Note: the PDK is modified. The flow below ran on ASAP7 with modified .lib files, in which the cells' delays, pin capacitances and power were randomly rescaled. The results are therefore not those of the original ASAP7. The other PDK files (.lef, .gds, wire RC) are unchanged.

--- config.mk ---
export PLATFORM = asap7
export DESIGN_NAME = contador_vecinos
export DESIGN_NICKNAME = d
export VERILOG_FILES = /design/src/rtl/contador_vecinos.sv
export SDC_FILE = /design/constraint.sdc
export NUM_CORES = 2
export LEC_CHECK = 0
export BUFFER_PORTS_ARGS = -buffer_cell BUFx2_ASAP7_75t_R
export CORE_AREA = 1 1 38.8 39
export CORNER = TC
export CTS_CLUSTER_DIAMETER = 50
export CTS_CLUSTER_SIZE = 24
export DETAILED_ROUTE_END_ITERATION = 10
export DIE_AREA = 0 0 39.8 40
export PLACE_DENSITY = 0.72
export SLEW_MARGIN = 20
export SYNTH_ARGS = -nofsm -noshare
export SYNTH_HDL_FRONTEND = slang
export SYNTH_SLANG_ARGS = --single-unit
export TC_NLDM_LIB_FILES = /design/modified/asap7sc7p5t_AO_RVT_TT_nldm_211120.lib /design/modified/asap7sc7p5t_INVBUF_RVT_TT_nldm_220122.lib /design/modified/asap7sc7p5t_OA_RVT_TT_nldm_211120.lib /design/modified/asap7sc7p5t_SIMPLE_RVT_TT_nldm_211120.lib /design/modified/asap7sc7p5t_SEQ_RVT_TT_nldm_220123.lib
export TNS_END_PERCENT = 20
--- constraint.sdc ---
# times in ps, capacitances in fF
create_clock -name clk -period 1420 [get_ports clk]
set_input_delay 0 -clock clk [delete_from_list [all_inputs] [get_ports clk]]
set_output_delay 0 -clock clk [all_outputs]
set_load 1 [all_outputs]
--- src/rtl/contador_vecinos.sv ---
// Neighbour-bomb counter for the minesweeper board: snapshots the placed board and
// sweeps it one cell per clock, writing each cell's neighbour count and tallying bombs.
module contador_vecinos #(
    parameter int FILAS       = 8,
    parameter int COLUMNAS    = 8,
    parameter int ANCHO_CELDA = 9,
    parameter int BIT_BOMBA   = 2
) (
    input  logic                                            clk,
    input  logic                                            rst,
    input  logic                                            start,
    input  logic [FILAS-1:0][COLUMNAS-1:0][ANCHO_CELDA-1:0] matriz_entrada,
    output logic [FILAS-1:0][COLUMNAS-1:0][ANCHO_CELDA-1:0] matriz_salida,
    output logic [6:0]                                      bombas_contadas,
    output logic                                            busy,
    output logic                                            done,
    output logic [1:0]                                      estado
);

    localparam int CELDAS      = FILAS * COLUMNAS;
    localparam int IW          = $clog2(CELDAS);
    localparam int FW          = $clog2(FILAS);
    localparam int CW          = $clog2(COLUMNAS);
    localparam int CUENTA_LSB  = 3;

    typedef enum logic [1:0] {IDLE, CARGA, BARRIDO, FIN} estado_t;

    estado_t estado_q, estado_d;

    logic [FILAS-1:0][COLUMNAS-1:0][ANCHO_CELDA-1:0] snapshot;
    logic [IW-1:0]          idx;
    int                     fila, columna, r, c;
    logic [FW-1:0]          fila_sel;
    logic [CW-1:0]          col_sel;
    logic [3:0]             cuenta;
    logic                   bomba_celda;
    logic [ANCHO_CELDA-1:0] celda_nueva;

    always_ff @(posedge clk or negedge rst) begin
        if (!rst) estado_q <= IDLE;
        else      estado_q <= estado_d;
    end

    always_comb begin
        estado_d = estado_q;
        case (estado_q)
            IDLE:    if (start) estado_d = CARGA;
            CARGA:   estado_d = BARRIDO;
            BARRIDO: if (idx == IW'(CELDAS - 1)) estado_d = FIN;
            FIN:     estado_d = IDLE;
            default: estado_d = IDLE;
        endcase
    end

    assign busy   = (estado_q == CARGA) || (estado_q == BARRIDO);
    assign estado = estado_q;

    // Neighbour sum over the 3x3 window; off-board positions simply contribute nothing.
    always_comb begin
        fila     = int'(idx) / COLUMNAS;
        columna  = int'(idx) % COLUMNAS;
        fila_sel = FW'(fila);
        col_sel  = CW'(columna);
        cuenta   = '0;
        r        = 0;
        c        = 0;
        for (int dr = -1; dr <= 1; dr++) begin
            for (int dc = -1; dc <= 1; dc++) begin
                r = fila + dr;
                c = columna + dc;
                if (!(dr == 0 && dc == 0) && r >= 0 && r < FILAS && c >= 0 && c < COLUMNAS)
                    cuenta = cuenta + 4'(snapshot[FW'(r)][CW'(c)][BIT_BOMBA]);
            end
        end
        bomba_celda = snapshot[fila_sel][col_sel][BIT_BOMBA];
        celda_nueva = snapshot[fila_sel][col_sel];
        celda_nueva[CUENTA_LSB +: 4] = bomba_celda ? 4'd0 : cuenta;
    end

    always_ff @(posedge clk or negedge rst) begin
        if (!rst) begin
            snapshot        <= '0;
            matriz_salida   <= '0;
            bombas_contadas <= '0;
            idx             <= '0;
            done            <= 1'b0;
        end else begin
            done <= (estado_q == FIN);
            case (estado_q)
                CARGA: begin
                    snapshot        <= matriz_entrada;
                    bombas_contadas <= '0;
                    idx             <= '0;
                end
                BARRIDO: begin
                    matriz_salida[fila_sel][col_sel] <= celda_nueva;
                    bombas_contadas <= bombas_contadas + 7'(bomba_celda);
                    idx             <= idx + IW'(1);
                end
                default: ;
            endcase
        end
    end

endmodule

--- asap7_excerpts/config.mk ---
# From asap7/config.mk (excerpt)
# A value set with ?= is a default, which the design's own settings replace.
export DONT_USE_CELLS          = *x1p*_ASAP7* *xp*_ASAP7*
export DONT_USE_CELLS          += SDF* ICG*
export PLACE_DENSITY ?= 0.60
export MIN_ROUTING_LAYER       ?= M2
export MIN_CLK_ROUTING_LAYER   ?= M4
export MAX_ROUTING_LAYER       ?= M7
--- asap7_excerpts/tech.lef ---
# From asap7/lef/asap7_tech_1x_201209.lef (excerpt)
LAYER M2
  TYPE ROUTING ;
  DIRECTION HORIZONTAL ;
  WIDTH 0.018 ;
  PITCH 0.045 0.036 ;
END M2
LAYER M3
  TYPE ROUTING ;
  DIRECTION VERTICAL ;
  PITCH 0.036 ;
  WIDTH 0.018 ;
END M3
LAYER M4
  TYPE ROUTING ;
  DIRECTION HORIZONTAL ;
  PITCH 0.048 ;
  WIDTH 0.024 ;
END M4
LAYER M5
  TYPE ROUTING ;
  DIRECTION VERTICAL ;
  PITCH 0.048 ;
  WIDTH 0.024 ;
END M5
LAYER M6
  TYPE ROUTING ;
  DIRECTION HORIZONTAL ;
  PITCH 0.064 ;
  WIDTH 0.032 ;
END M6
LAYER M7
  TYPE ROUTING ;
  DIRECTION VERTICAL ;
  PITCH 0.064 ;
  WIDTH 0.032 ;
  TYPE ROUTING ;
  DIRECTION VERTICAL ;
END M7
# From asap7/lef/asap7sc7p5t_28_R_1x_220121a.lef (excerpt)
SITE asap7sc7p5t
  CLASS CORE ;
  SIZE 0.054 BY 0.270 ;
END asap7sc7p5t
--- asap7_excerpts/setRC.tcl ---
# From asap7/setRC.tcl (excerpt)
# Resistance in kohm and capacitance in fF, per um of wire. Final timing uses extracted values instead.
set_layer_rc -layer M2 -resistance 4.62311E-02 -capacitance 1.84542E-01
set_layer_rc -layer M3 -resistance 3.63251E-02 -capacitance 1.53955E-01
set_layer_rc -layer M4 -resistance 2.03083E-02 -capacitance 1.89434E-01
set_layer_rc -layer M5 -resistance 1.93005E-02 -capacitance 1.71593E-01
set_layer_rc -layer M6 -resistance 1.18619E-02 -capacitance 1.76146E-01
set_layer_rc -layer M7 -resistance 1.25311E-02 -capacitance 1.47030E-01
set_wire_rc -signal -resistance 3.23151E-02 -capacitance 1.73323E-01
set_wire_rc -clock -resistance 5.13971E-02 -capacitance 1.44549E-01
--- asap7_excerpts/modified/cells.lib ---
/* Modified .lib (not the original ASAP7 values) */
/* An excerpt, not the whole library; the values are the modified ones that the flow read. It holds,
   for a selection of cell families, the type with the most total area after synthesis. It also
   covers part of the worst setup path after synthesis. Delay tables are given for some arcs of that
   path, cut to the rows and columns near its slews and loads. Of an arc's conditions, only those
   that set its delay on the path are kept. Further tables are examples, with their first few index
   points only. All files have the units and conditions of the first. Other cells, attributes and
   tables are omitted. */
/* /design/modified/asap7sc7p5t_AO_RVT_TT_nldm_211120.lib (modified) */
library (asap7sc7p5t_AO_RVT_TT_nldm_211120) {
  delay_model : table_lookup;
  capacitive_load_unit (1,ff);
  leakage_power_unit : "1pW";
  time_unit : "1ps";
  voltage_unit : "1V";
  nom_voltage : 0.7;
  lu_table_template (delay_template_7x7_x1) {
    variable_1 : input_net_transition;
    variable_2 : total_output_net_capacitance;
  }
  power_lut_template (power_template_7x7_x1) {
    variable_1 : input_transition_time;
    variable_2 : total_output_net_capacitance;
  }
  cell (AO21x1_ASAP7_75t_R) {
    area : 0.08748;
    leakage_power () {
      value : 98.2797;
    }
    pin (Y) {
      direction : output;
      function : "(A1 * A2) + (B)";
      max_capacitance : 46.08;
      internal_power () {
        related_pin : "B";
        when : "(!A1 * !A2)";
        rise_power (power_template_7x7_x1) {
          index_1 ("5, 10");
          index_2 ("0.72, 1.44");
          values ( \
            "0.0626646, 0.0651781", \
            "0.0600854, 0.0624569" \
          );
        }
      }
    }
    pin (A1) {
      direction : input;
      capacitance : 0.394778;
      rise_capacitance : 0.394778;
      fall_capacitance : 0.38871;
    }
    pin (A2) {
      direction : input;
      capacitance : 0.404714;
      rise_capacitance : 0.404714;
      fall_capacitance : 0.404423;
    }
    pin (B) {
      direction : input;
      capacitance : 0.405223;
      rise_capacitance : 0.400802;
      fall_capacitance : 0.405223;
    }
  }
  cell (AO32x1_ASAP7_75t_R) {
    area : 0.11664;
    pin (Y) {
      direction : output;
      function : "(A1 * A2 * A3) + (B1 * B2)";
      max_capacitance : 46.08;
      timing () {
        related_pin : "B1";
        timing_sense : positive_unate;
        timing_type : combinational;
        when : "(A1 * A2 * !A3 * B2)";
        cell_fall (delay_template_7x7_x1) {
          index_1 ("40, 80");
          index_2 ("0.72, 1.44");
          values ( \
            "67.4525, 73.3754", \
            "84.7048, 90.9259" \
          );
        }
      }
    }
    pin (A1) {
      direction : input;
      capacitance : 0.356703;
      rise_capacitance : 0.353943;
      fall_capacitance : 0.356703;
    }
    pin (A2) {
      direction : input;
      capacitance : 0.295979;
      rise_capacitance : 0.295979;
      fall_capacitance : 0.293359;
    }
    pin (A3) {
      direction : input;
      capacitance : 0.330382;
      rise_capacitance : 0.330382;
      fall_capacitance : 0.327346;
    }
    pin (B1) {
      direction : input;
      capacitance : 0.314566;
      rise_capacitance : 0.314566;
      fall_capacitance : 0.314556;
    }
    pin (B2) {
      direction : input;
      capacitance : 0.284804;
      rise_capacitance : 0.284804;
      fall_capacitance : 0.280787;
    }
  }
}
/* /design/modified/asap7sc7p5t_INVBUF_RVT_TT_nldm_220122.lib (modified) */
library (asap7sc7p5t_INVBUF_RVT_TT_nldm_211120) {
  lu_table_template (delay_template_7x7_x1) {
    variable_1 : input_net_transition;
    variable_2 : total_output_net_capacitance;
  }
  power_lut_template (power_template_7x7_x1) {
    variable_1 : input_transition_time;
    variable_2 : total_output_net_capacitance;
  }
  cell (BUFx12f_ASAP7_75t_R) {
    area : 0.26244;
    pin (Y) {
      direction : output;
      function : "A";
      max_capacitance : 368.64;
      timing () {
        related_pin : "A";
        timing_sense : positive_unate;
        timing_type : combinational;
        cell_fall (delay_template_7x7_x1) {
          index_1 ("20, 40");
          index_2 ("5.76, 11.52, 23.04");
          values ( \
            "36.3258, 40.2876, 46.8893", \
            "46.3492, 50.4418, 57.226" \
          );
        }
      }
    }
    pin (A) {
      direction : input;
      capacitance : 2.22574;
      rise_capacitance : 2.22574;
      fall_capacitance : 2.22434;
    }
  }
  cell (BUFx2_ASAP7_75t_R) {
    area : 0.0729;
    leakage_power () {
      value : 175.99;
    }
    pin (Y) {
      direction : output;
      function : "A";
      max_capacitance : 92.16;
      internal_power () {
        related_pin : "A";
        rise_power (power_template_7x7_x1) {
          index_1 ("5, 10");
          index_2 ("1.44, 2.88, 5.76");
          values ( \
            "0.126869, 0.132936, 0.138415", \
            "0.124208, 0.129771, 0.135976" \
          );
        }
      }
    }
    pin (A) {
      direction : input;
      capacitance : 0.507565;
      rise_capacitance : 0.507565;
      fall_capacitance : 0.507518;
    }
  }
  cell (INVx1_ASAP7_75t_R) {
    area : 0.04374;
    leakage_power () {
      value : 62.4137;
    }
    pin (Y) {
      direction : output;
      function : "!A";
      max_capacitance : 46.08;
      timing () {
        related_pin : "A";
        timing_sense : negative_unate;
        timing_type : combinational;
        cell_rise (delay_template_7x7_x1) {
          index_1 ("5, 10, 20");
          index_2 ("0.72, 1.44");
          values ( \
            "12.5019, 17.8127", \
            "15.7458, 21.0248", \
            "20.9837, 27.6362" \
          );
        }
      }
    }
    pin (A) {
      direction : input;
      capacitance : 0.619928;
      rise_capacitance : 0.619928;
      fall_capacitance : 0.619647;
    }
  }
}
/* /design/modified/asap7sc7p5t_OA_RVT_TT_nldm_211120.lib (modified) */
library (asap7sc7p5t_OA_RVT_TT_nldm_211120) {
  lu_table_template (delay_template_7x7_x1) {
    variable_1 : input_net_transition;
    variable_2 : total_output_net_capacitance;
  }
  cell (OA21x2_ASAP7_75t_R) {
    area : 0.10206;
    leakage_power () {
      value : 216.943;
    }
    pin (Y) {
      direction : output;
      function : "(A1 * B) + (A2 * B)";
      max_capacitance : 92.16;
      timing () {
        related_pin : "A1";
        timing_sense : positive_unate;
        timing_type : combinational;
        cell_fall (delay_template_7x7_x1) {
          index_1 ("5, 10, 20");
          index_2 ("1.44, 2.88, 5.76");
          values ( \
            "23.1433, 26.5252, 32.0891", \
            "24.3633, 27.7358, 33.308", \
            "26.8112, 30.1797, 35.7553" \
          );
        }
      }
    }
    pin (A1) {
      direction : input;
      capacitance : 0.471481;
      rise_capacitance : 0.465073;
      fall_capacitance : 0.471481;
    }
    pin (A2) {
      direction : input;
      capacitance : 0.497157;
      rise_capacitance : 0.496335;
      fall_capacitance : 0.497157;
    }
    pin (B) {
      direction : input;
      capacitance : 0.486756;
      rise_capacitance : 0.486756;
      fall_capacitance : 0.480344;
    }
  }
}
/* /design/modified/asap7sc7p5t_SIMPLE_RVT_TT_nldm_211120.lib (modified) */
library (asap7sc7p5t_SIMPLE_RVT_TT_nldm_211120) {
  lu_table_template (delay_template_7x7_x1) {
    variable_1 : input_net_transition;
    variable_2 : total_output_net_capacitance;
  }
  cell (AND2x2_ASAP7_75t_R) {
    area : 0.08748;
    leakage_power () {
      value : 197.718;
    }
    pin (Y) {
      direction : output;
      function : "(A * B)";
      max_capacitance : 92.16;
      timing () {
        related_pin : "B";
        timing_sense : positive_unate;
        timing_type : combinational;
        cell_fall (delay_template_7x7_x1) {
          index_1 ("10, 20, 40");
          index_2 ("1.44, 2.88");
          values ( \
            "23.1816, 26.6666", \
            "27.2972, 30.7596", \
            "34.5325, 38.1151" \
          );
        }
      }
    }
    pin (A) {
      direction : input;
      capacitance : 0.468826;
      rise_capacitance : 0.468826;
      fall_capacitance : 0.456;
    }
    pin (B) {
      direction : input;
      capacitance : 0.510532;
      rise_capacitance : 0.510244;
      fall_capacitance : 0.510532;
    }
  }
  cell (FAx1_ASAP7_75t_R) {
    area : 0.20412;
    leakage_power () {
      value : 180.361;
    }
    pin (CON) {
      direction : output;
      function : "(!A * !B) + (!A * !CI) + (!B * !CI)";
      max_capacitance : 46.08;
      timing () {
        related_pin : "A";
        timing_sense : negative_unate;
        timing_type : combinational;
        when : "(B * !CI)";
        cell_rise (delay_template_7x7_x1) {
          index_1 ("10, 20");
          index_2 ("0.72, 1.44, 2.88");
          values ( \
            "31.9925, 40.7384, 57.9491", \
            "36.3943, 45.1293, 62.4085" \
          );
        }
      }
    }
    pin (SN) {
      direction : output;
      function : "(A * B * !CI) + (A * !B * CI) + (!A * B * CI) + (!A * !B * !CI)";
      max_capacitance : 46.08;
    }
    pin (A) {
      direction : input;
      capacitance : 1.88177;
      rise_capacitance : 1.87799;
      fall_capacitance : 1.88177;
    }
    pin (B) {
      direction : input;
      capacitance : 2.05661;
      rise_capacitance : 2.05574;
      fall_capacitance : 2.05661;
    }
    pin (CI) {
      direction : input;
      capacitance : 1.53929;
      rise_capacitance : 1.53707;
      fall_capacitance : 1.53929;
    }
  }
  cell (NAND2x1_ASAP7_75t_R) {
    area : 0.08748;
    leakage_power () {
      value : 85.7614;
    }
    pin (Y) {
      direction : output;
      function : "(!A) + (!B)";
      max_capacitance : 46.08;
      timing () {
        related_pin : "A";
        timing_sense : negative_unate;
        timing_type : combinational;
        cell_rise (delay_template_7x7_x1) {
          index_1 ("5, 10");
          index_2 ("0.72, 1.44, 2.88");
          values ( \
            "17.7448, 22.8136, 32.7", \
            "20.6782, 25.9133, 35.7667" \
          );
        }
      }
    }
    pin (A) {
      direction : input;
      capacitance : 0.841656;
      rise_capacitance : 0.841656;
      fall_capacitance : 0.810875;
    }
    pin (B) {
      direction : input;
      capacitance : 0.841781;
      rise_capacitance : 0.840517;
      fall_capacitance : 0.841781;
    }
  }
  cell (NOR2x1_ASAP7_75t_R) {
    area : 0.08748;
    leakage_power () {
      value : 95.1928;
    }
    pin (Y) {
      direction : output;
      function : "(!A * !B)";
      max_capacitance : 46.08;
      timing () {
        related_pin : "A";
        timing_sense : negative_unate;
        timing_type : combinational;
        cell_rise (delay_template_7x7_x1) {
          index_1 ("5, 10");
          index_2 ("0.72, 1.44");
          values ( \
            "11.1104, 14.469", \
            "12.9104, 16.2955" \
          );
        }
      }
    }
    pin (A) {
      direction : input;
      capacitance : 0.741006;
      rise_capacitance : 0.71317;
      fall_capacitance : 0.741006;
    }
    pin (B) {
      direction : input;
      capacitance : 0.752713;
      rise_capacitance : 0.752713;
      fall_capacitance : 0.750885;
    }
  }
  cell (OR3x1_ASAP7_75t_R) {
    area : 0.08748;
    leakage_power () {
      value : 83.9685;
    }
    pin (Y) {
      direction : output;
      function : "(A) + (B) + (C)";
      max_capacitance : 46.08;
      timing () {
        related_pin : "C";
        timing_sense : positive_unate;
        timing_type : combinational;
        cell_fall (delay_template_7x7_x1) {
          index_1 ("5, 10, 20, 40");
          index_2 ("0.72, 1.44, 2.88");
          values ( \
            "35.2304, 39.735, 47.2214", \
            "36.6332, 41.1652, 48.6625", \
            "39.2647, 43.7904, 51.2567", \
            "43.9115, 48.4818, 55.9997" \
          );
        }
      }
    }
    pin (A) {
      direction : input;
      capacitance : 0.461377;
      rise_capacitance : 0.461377;
      fall_capacitance : 0.459741;
    }
    pin (B) {
      direction : input;
      capacitance : 0.431388;
      rise_capacitance : 0.42256;
      fall_capacitance : 0.431388;
    }
    pin (C) {
      direction : input;
      capacitance : 0.431611;
      rise_capacitance : 0.421959;
      fall_capacitance : 0.431611;
    }
  }
  cell (TIEHIx1_ASAP7_75t_R) {
    area : 0.04374;
    leakage_power () {
      value : 1.13111;
    }
    pin (H) {
      direction : output;
      function : "1";
    }
  }
  cell (XNOR2x2_ASAP7_75t_R) {
    area : 0.16038;
    leakage_power () {
      value : 193.96;
    }
    pin (Y) {
      direction : output;
      function : "(A * B) + (!A * !B)";
      max_capacitance : 92.16;
      timing () {
        related_pin : "A";
        timing_sense : positive_unate;
        timing_type : combinational;
        when : "B";
        cell_rise (delay_template_7x7_x1) {
          index_1 ("5, 10, 20");
          index_2 ("1.44, 2.88, 5.76");
          values ( \
            "22.5675, 26.3761, 32.9167", \
            "23.7574, 27.5655, 34.1074", \
            "26.0743, 29.8697, 36.3873" \
          );
        }
      }
    }
    pin (A) {
      direction : input;
      capacitance : 0.962928;
      rise_capacitance : 0.958709;
      fall_capacitance : 0.962928;
    }
    pin (B) {
      direction : input;
      capacitance : 0.930945;
      rise_capacitance : 0.930945;
      fall_capacitance : 0.827412;
    }
  }
}
/* /design/modified/asap7sc7p5t_SEQ_RVT_TT_nldm_220123.lib (modified) */
library (asap7sc7p5t_SEQ_RVT_TT_nldm_220123) {
  lu_table_template (delay_template_7x7) {
    variable_1 : input_net_transition;
    variable_2 : total_output_net_capacitance;
  }
  power_lut_template (passive_power_template_7x1) {
    variable_1 : input_transition_time;
  }
  cell (DFFASRHQNx1_ASAP7_75t_R) {
    area : 0.37908;
    leakage_power () {
      value : 225.073;
    }
    pin (QN) {
      direction : output;
      function : "IQN";
      max_capacitance : 46.08;
      timing () {
        related_pin : "CLK";
        timing_sense : non_unate;
        timing_type : rising_edge;
        cell_fall (delay_template_7x7) {
          index_1 ("5, 10, 20");
          index_2 ("0.72, 1.44, 2.88");
          values ( \
            "82.1366, 91.2688, 105.529", \
            "84.8236, 93.9769, 108.244", \
            "90.0948, 99.2505, 113.521" \
          );
        }
      }
    }
    pin (CLK) {
      direction : input;
      capacitance : 0.347174;
      rise_capacitance : 0.347174;
      fall_capacitance : 0.345822;
      internal_power () {
        when : "(!D * !RESETN * !SETN * !QN)";
        rise_power (passive_power_template_7x1) {
          index_1 ("5, 10, 20");
          values ( \
            "0.18958, 0.187517, 0.184052" \
          );
        }
      }
    }
    pin (D) {
      direction : input;
      capacitance : 0.421259;
      rise_capacitance : 0.421259;
      fall_capacitance : 0.419066;
    }
    pin (RESETN) {
      direction : input;
      capacitance : 0.554842;
      rise_capacitance : 0.554842;
      fall_capacitance : 0.552993;
    }
    pin (SETN) {
      direction : input;
      capacitance : 0.809588;
      rise_capacitance : 0.80793;
      fall_capacitance : 0.809588;
    }
    ff (IQN,IQNN) {
      clear : "!SETN";
      clocked_on : "CLK";
      next_state : "!D";
      preset : "!RESETN";
    }
  }
}
Results with the modified .lib:
== Word-level counts from Yosys, hierarchy flattened ==
Cells that the tools add are included.
Word-level totals
  bits of input ports: 579
  word-level logic and storage cells: 253
  register bits after elaboration: 1168
  output and inout bits: 587
Operators by class
  add/subtract/negate cells: 13
  muxes and demuxes: 55
  reduce and logical (&&, ||, !) cells: 25
  order comparisons: 22
  equality and inequality tests: 6
Operator list (count)
  binary-select mux 72 bit (select 3 bit): 3
  bitwise mux 576 bit: 1
  2-to-1 mux 72 bit: 8
  binary-select mux 9 bit (select 3 bit): 9
  demux 72 bit (select 3 bit): 1
  2-to-1 mux 3 bit: 16
  2-to-1 mux 4 bit: 8
  less-than comparator 3 x 5 -> 1 bit, second input constant: 6
  adder 4 x 1 -> 4 bit: 7
  demux 9 bit (select 3 bit): 1
  logical AND 1 bit: 21
  2-to-1 mux 9 bit: 2
  less-than comparator 3 x 4 -> 1 bit, second input constant: 4
  case mux 7 bit (2 select lines): 1
  >= comparator 3 x 1 -> 1 bit, second input constant: 4
  case mux 6 bit (2 select lines): 1
  adder 4 x 1 -> 5 bit, second input constant: 2
  >= comparator 5 x 1 -> 1 bit, second input constant: 2
  less-than comparator 5 bit, second input constant: 2
  adder 3 x 1 -> 4 bit, second input constant: 2
  >= comparator 4 x 1 -> 1 bit, second input constant: 2
  less-than comparator 4 bit, second input constant: 2
  case mux 2 bit (4 select lines): 1
  adder 7 x 1 -> 7 bit: 1
  11 further kinds: 14

== Depth between registers and ports, before layout ==
  depth in word-level cells: 24
  mapped depth: 22
  depth with buffers taken out: 17

== Worst setup path after synthesis ==
Ideal clock, no wire load.
  path kind: register to register
  start: register idx[4]
  end: register matriz_salida[320] (netlist name)
  path slack: 412.4 ps
  cell stages (with the launch flop): 22
  data arrival time: 993.8 ps
  clock period less this slack: 1007.6 ps
  data required time: 1406.2 ps
  buffers on the path: 5
  setup time: 13.8 ps
  path through: DFFASRHQNx1 BUFx6f BUFx12f BUFx3 AO21x1 AOI211x1 AOI21x1 AO32x1 OR4x1 AND3x1 OR3x1 AO221x1 AND2x2 FAx1 AND2x2 AO31x2 OA21x2 AOI211x1 AO21x2 BUFx12f BUFx12f OA21x2
Between the ends
  word-level cells in the longest chain between the ends: 24
  elaborated cells on any way between the ends: 85
  classes of those cells: add/sub (9); order compare (8); mux (48); reduce/logical (20)
Ends and longest elaborated chain
  start: declaration: line 31  | logic [IW-1:0] idx;
  start signal: assignment: line 98  | idx <= idx + IW'(1);
  adder 4 x 1 -> 5 bit: line 69  | r = fila + dr;
  binary-select mux 72 bit (select 3 bit): line 72  | cuenta = cuenta + 4'(snapshot[FW'(r)][CW'(c)][BIT_BOMBA]);
  2-to-1 mux 72 bit (not written as such) (2 in series): line 72
  binary-select mux 9 bit (select 3 bit): line 72
  2-to-1 mux 3 bit (not written as such) (2 in series): line 72
  2-to-1 mux 1 bit: line 71  | if (!(dr == 0 && dc == 0) && r >= 0 && r < FILAS && c >= 0 && c < COLUMNAS)
  adder 4 x 1 -> 4 bit: line 72
  2-to-1 mux 4 bit: line 71
  [... 6 more ...]
  adder 4 x 1 -> 4 bit: line 72
  2-to-1 mux 4 bit: line 71
  adder 4 x 1 -> 4 bit: line 72
  2-to-1 mux 4 bit: line 71
  adder 4 x 1 -> 4 bit: line 72
  2-to-1 mux 4 bit: line 71
  2-to-1 mux 4 bit: line 77  | celda_nueva[CUENTA_LSB +: 4] = bomba_celda ? 4'd0 : cuenta;
  bitwise mux 576 bit *: line 96  | matriz_salida[fila_sel][col_sel] <= celda_nueva;
  end signal: indexed assignment: line 96
  end: declaration: line 13  | output logic [FILAS-1:0][COLUMNAS-1:0][ANCHO_CELDA-1:0] matriz_salida,
Mark *: on every way between the ends. The rest lies on a longest branch, timed or not. The select of a mux whose other input is x is not followed.
A chain may end at the register's enable or synchronous reset.

== Worst setup path after layout ==
  start: register idx[4]
  end: register matriz_salida[32] (netlist name)
The elaborated chain is that of the path after synthesis.

== The excerpt's cells in the synthesized netlist ==
Instances and area
  DFFASRHQNx1: count 912, total area 345.721 sq um
  AO21x1: count 920, total area 80.482 sq um
  BUFx2: count 863, total area 62.913 sq um
  AND2x2: count 416, total area 36.392 sq um
  OA21x2: count 315, total area 32.149 sq um
  INVx1: count 697, total area 30.487 sq um
  NOR2x1: count 253, total area 22.132 sq um
  NAND2x1: count 169, total area 14.784 sq um
  OR3x1: count 52, total area 4.549 sq um
  BUFx12f: count 8, total area 2.100 sq um
  XNOR2x2: count 9, total area 1.443 sq um
  AO32x1: count 12, total area 1.400 sq um
  FAx1: count 1, total area 0.204 sq um
  TIEHIx1: count 1, total area 0.044 sq um
  other types (28): count 514, total area 59.005 sq um
  all cells: count 5142, total area 693.804 sq um

== Worst setup path after synthesis, arc by arc ==
Ideal clock, no wire load.
Start of the path
  path kind: register to register
  launch clock arrival: 0.0 ps
Arcs
  DFFASRHQNx1: arc CLK->QN, transitions rise->fall, input transition 0.0 ps, fanout 1, load 1.14 fF, cell delay 84.8 ps
  BUFx6f: arc A->Y, transitions fall->fall, input transition 39.3 ps, fanout 7, load 6.69 fF, cell delay 50.4 ps
  BUFx12f: arc A->Y, transitions fall->fall, input transition 22.3 ps, fanout 10, load 8.89 fF, cell delay 39.7 ps
  BUFx3: arc A->Y, transitions fall->fall, input transition 18.1 ps, fanout 10, load 4.73 fF, cell delay 43.6 ps
  AO21x1: arc A2->Y, transitions fall->fall, input transition 25.8 ps, fanout 1, load 0.64 fF, cell delay 42.3 ps
  AOI211x1: arc A2->Y, transitions fall->rise, input transition 17.0 ps, fanout 1, load 0.81 fF, cell delay 28.4 ps
  AOI21x1: arc B->Y, transitions rise->fall, input transition 43.0 ps, fanout 4, load 2.40 fF, cell delay 37.9 ps
  AO32x1: arc B1->Y, transitions fall->fall, input transition 44.4 ps, fanout 1, load 0.43 fF, cell delay 66.9 ps
  OR4x1: arc B->Y, transitions fall->fall, input transition 18.3 ps, fanout 5, load 3.20 fF, cell delay 61.8 ps
  AND3x1: arc B->Y, transitions fall->fall, input transition 38.8 ps, fanout 3, load 1.67 fF, cell delay 31.5 ps
  OR3x1: arc C->Y, transitions fall->fall, input transition 16.8 ps, fanout 2, load 0.74 fF, cell delay 38.5 ps
  AO221x1: arc B1->Y, transitions fall->fall, input transition 16.4 ps, fanout 2, load 0.80 fF, cell delay 52.3 ps
  AND2x2: arc B->Y, transitions fall->fall, input transition 22.2 ps, fanout 1, load 1.88 fF, cell delay 29.2 ps
  FAx1: arc A->CON, transitions fall->rise, input transition 12.8 ps, fanout 3, load 1.93 fF, cell delay 47.9 ps
  AND2x2: arc A->Y, transitions rise->rise, input transition 84.2 ps, fanout 1, load 0.65 fF, cell delay 34.5 ps
  AO31x2: arc B->Y, transitions rise->rise, input transition 11.7 ps, fanout 2, load 1.18 fF, cell delay 42.4 ps
  OA21x2: arc A1->Y, transitions rise->rise, input transition 21.4 ps, fanout 1, load 0.63 fF, cell delay 23.5 ps
  AOI211x1: arc A2->Y, transitions rise->fall, input transition 10.0 ps, fanout 7, load 3.26 fF, cell delay 53.9 ps
  AO21x2: arc B->Y, transitions fall->fall, input transition 89.1 ps, fanout 2, load 2.73 fF, cell delay 79.4 ps
  BUFx12f: arc A->Y, transitions fall->fall, input transition 30.3 ps, fanout 10, load 11.73 fF, cell delay 45.6 ps
  BUFx12f: arc A->Y, transitions fall->fall, input transition 21.7 ps, fanout 10, load 4.71 fF, cell delay 36.5 ps
  OA21x2: arc A1->Y, transitions fall->fall, input transition 13.6 ps, fanout 1, load 0.42 fF, cell delay 22.9 ps
End of the path
  data arrival time: 993.8 ps
  data required time: 1406.2 ps
  path slack: 412.4 ps

Results with the modified .lib:
==> metrics <==
Clock Tree Buf Depth=3; Max Freq=between 0.7 and 0.8 GHz; Die ar.=~0.0016 sq mm; worst endpoint required time=1571 ps; chip width=39.8 um; gr usage total=0.169; clock sinks=about 900; # fillers=slightly above 6,000; placed cell area=752 sq um; RSZ-0062 raised after global routing=no; CP Max Fanout=94; vias in the first global route=slightly above 50,000; main combinational cell family by area after synthesis=compound AO/OA/AOI/OAI gates; drt via density=approximately 7.6; Hold Violations, Final=0; commonest non-fill, non-tap cell in the layout=BUFx2; initial core utilization=0.486; status=completed; nets=roughly 8,600; Core ar.=between 0.001 and 0.0015 sq mm; Worst R2R Start=idx[4]$_DFFE_PN0P_; post-route cell area=899 sq um; htree depth=2; Max-slew headroom=0.0333; crit path kind=reg2reg; Iter 0 DRT Violations=approximately 2,000; Avg Inst Size Synth=0.135 sq um; total number of vias=63,500; yosys warns=1; register area=about 350 sq um; final setup TNS=0 ps; WHS Endpoint=snapshot[127]$_DFFE_PN0P_; Clock Latency Late Sink=194 ps; io pins=roughly 1,200; #FFs+latches synth=approximately 910; adder-cell share of the synthesized area=0.000294; Die H=~40 um; GP Congestion=roughly 0.61; commonest non-fill, non-tap cells in the layout=BUFx2, AO21x1, DFFASRHQNx1, TIEHIx1, INVx1; gr ovfl total=0; IO buf count=909; CTS tree=done; post-synthesis xor/xnor area fraction=0.00208; final setup fails=0; Peak VDD IR=between 2 and 2.5 mV; Worst Tran Pin Value=a little over 300 ps; Hold Path Class=in2reg; simple-gate share of the synthesized area=0.138; P_leak=about 790 nW; critical path data arrival time=1457 ps; max-cap violations=0; FFs w/ async S/R, synth=1.00; Cells after Synth=approximately 5,100; WHS Path Cells=7; R2R depth=17; fin crit share=0.920; drt wl/cell=roughly 3.1 um; footprint of the multi-input gates=~250 sq um; post-synthesis sequential area ratio=0.498; Final min period=~1300 ps; Compound-Gate Fraction of Synth Area=0.221; Post-Route WL=roughly 26 mm; Slew Limit Fails=0; Worst Setup End Kind=flip-flop; Unique masters post-synth=42; antenna-violating nets left=0; global-route wire length before repair=~33 mm; hold wc startpoint=matriz_entrada[127]; largest net degree at the start of global routing=95; Antenna Diode Count=0; Core Rows=140; Reg2Reg Setup Slack=114 ps; CP startpoint kind=flip-flop; Num CTS Buffers=43; Initial DRT Pass Iterations=5; Root Driver=BUFx8; P&R area growth vs syn=29.5%; register clock-pin slew on the reported worst setup and hold paths=between 30 and 40 ps; power density over the cells=~2600 mW/mm^2; clock skew=between 20 and 25 ps; share of post-route cells with drive strength above 1=0.473; Mapped Area=between 600 and 700 sq um; Post-synth top flop=DFFASRHQNx1; Reg-to-Reg End=matriz_salida[32]$_DFFE_PN0P_; DPL Wire Length=approximately 15 mm; number of remaining DRC errors=0
## power by group
part           switching, mW  leakage [nW]  internal (mW)
Combinational          0.821           654          0.507
Clock                  0.222          27.7          0.148
Sequential             0.118           108          0.550
Total                   1.16           790           1.20
## how the worst max path moves through the flow
| stage | from | end | slack, ps | depth (start not counted) |
|---|---|---|---|---|
| finish | idx[4]$_DFFE_PN0P_ | matriz_salida[32]$_DFFE_PN0P_ | 114 | 17 |
| global placement | idx[4]$_DFFE_PN0P_ | matriz_salida[32]$_DFFE_PN0P_ | 177 | 17 |
| detailed placement | idx[4]$_DFFE_PN0P_ | matriz_salida[32]$_DFFE_PN0P_ | 161 | 17 |
| floorplan | idx[4]$_DFFE_PN0P_ | matriz_salida[320]$_DFFE_PN0P_ | 412 | 21 |
| CTS | idx[4]$_DFFE_PN0P_ | matriz_salida[32]$_DFFE_PN0P_ | 148 | 17 |
| global route | idx[4]$_DFFE_PN0P_ | matriz_salida[32]$_DFFE_PN0P_ | 100 | 17 |
## cells in the mapped netlist (14+ instances only)
cell type      n  area [sq um]
AND2x2       416          36.4
AND3x1       164          14.3
AO21x1       920          80.5
AO221x1       22          3.21
AOI21x1       47          5.48
BUFx2        863          62.9
DFFASRHQNx1  912           346
INVx1        697          30.5
NAND2x1      169          14.8
NOR2x1       253          22.1
OA211x2      129          15.0
OA21x2       315          32.1
OA222x2       21          3.67
OA22x2        26          3.79
OR2x2         14          1.22
OR3x1         52          4.55
## cells by family after synthesis
logic type | count (synthesis)
buf+inv | 1588
compound gates | 1543
flops | 912
xor+xnor | 9
other cells | 1
fa+ha+maj | 1
simple gates | 1088
## metal layers
metal	global-route usage	up-vias	wire (um)
M1	-	20800	-
M2	0.376	32900	6890
M3	0.335	8182	12100
M4	0.0932	1490	5280
M5	0.0329	148	1530
M6	0.0000387	22	95
M7	0.000483	-	83
## critical path: stages, from the launching register on
cell and delay [ps]:
DFFASRHQNx1 137, BUFx6f 104, NAND2x1 42, OA211x2 56, AOI211x1 30, AOI21x1 62, AO32x1 94, OR4x1 68
AND3x1 35, OR3x1 41, AO221x1 55, AND2x2 31, FAx1 110, OR2x2 50, AOI211x1 31, AO21x2 117
BUFx3 107, OA21x2 37
## flip-flops by register name, indices dropped and copies added (netlist names)
| name | cells |
|---|---|
| done | 1 |
| estado | 2 |
| snapshot | 320 |
| matriz_salida | 576 |
| idx | 6 |
| bombas_contadas | 7 |
## metrics by stage
stage | utilization | power [mW] | hold WS [ps] | setup slack, ps | instances
finish | 0.630 | 2.37 | 8.78 | 114 | 8348
global route | 0.630 | 2.42 | -3.92 | 99.6 | 8348
CTS | 0.604 | 2.21 | -76.3 | 148 | 7854
detailed placement | 0.527 | 1.70 | 16.7 | 161 | 6498
global placement | 0.527 | 1.69 | 19.8 | 177 | 6498
floorplan | - | 1.55 | -33.2 | 412 | 6053
## cell type report
type / instances / share of cell area
inverter: 700 / 0.0343
clock buffer: 43 / 0.0145
tie: 912 / 0.0444
sequential: 912 / 0.385
clock inverter: 3 / 0.00130
multi-input combinational: 2641 / 0.279
timing repair buffer: 2786 / 0.230
tap: 351 / 0.0114
## timing repair
item | in CTS | in global routing
hold endpoints to repair | 808 | 235
endpoints found under the setup margin | 0 | 0
hold buffers | 1310 | 488
setup buffers | 0 | 0
(Power assumes the default switching activity.)
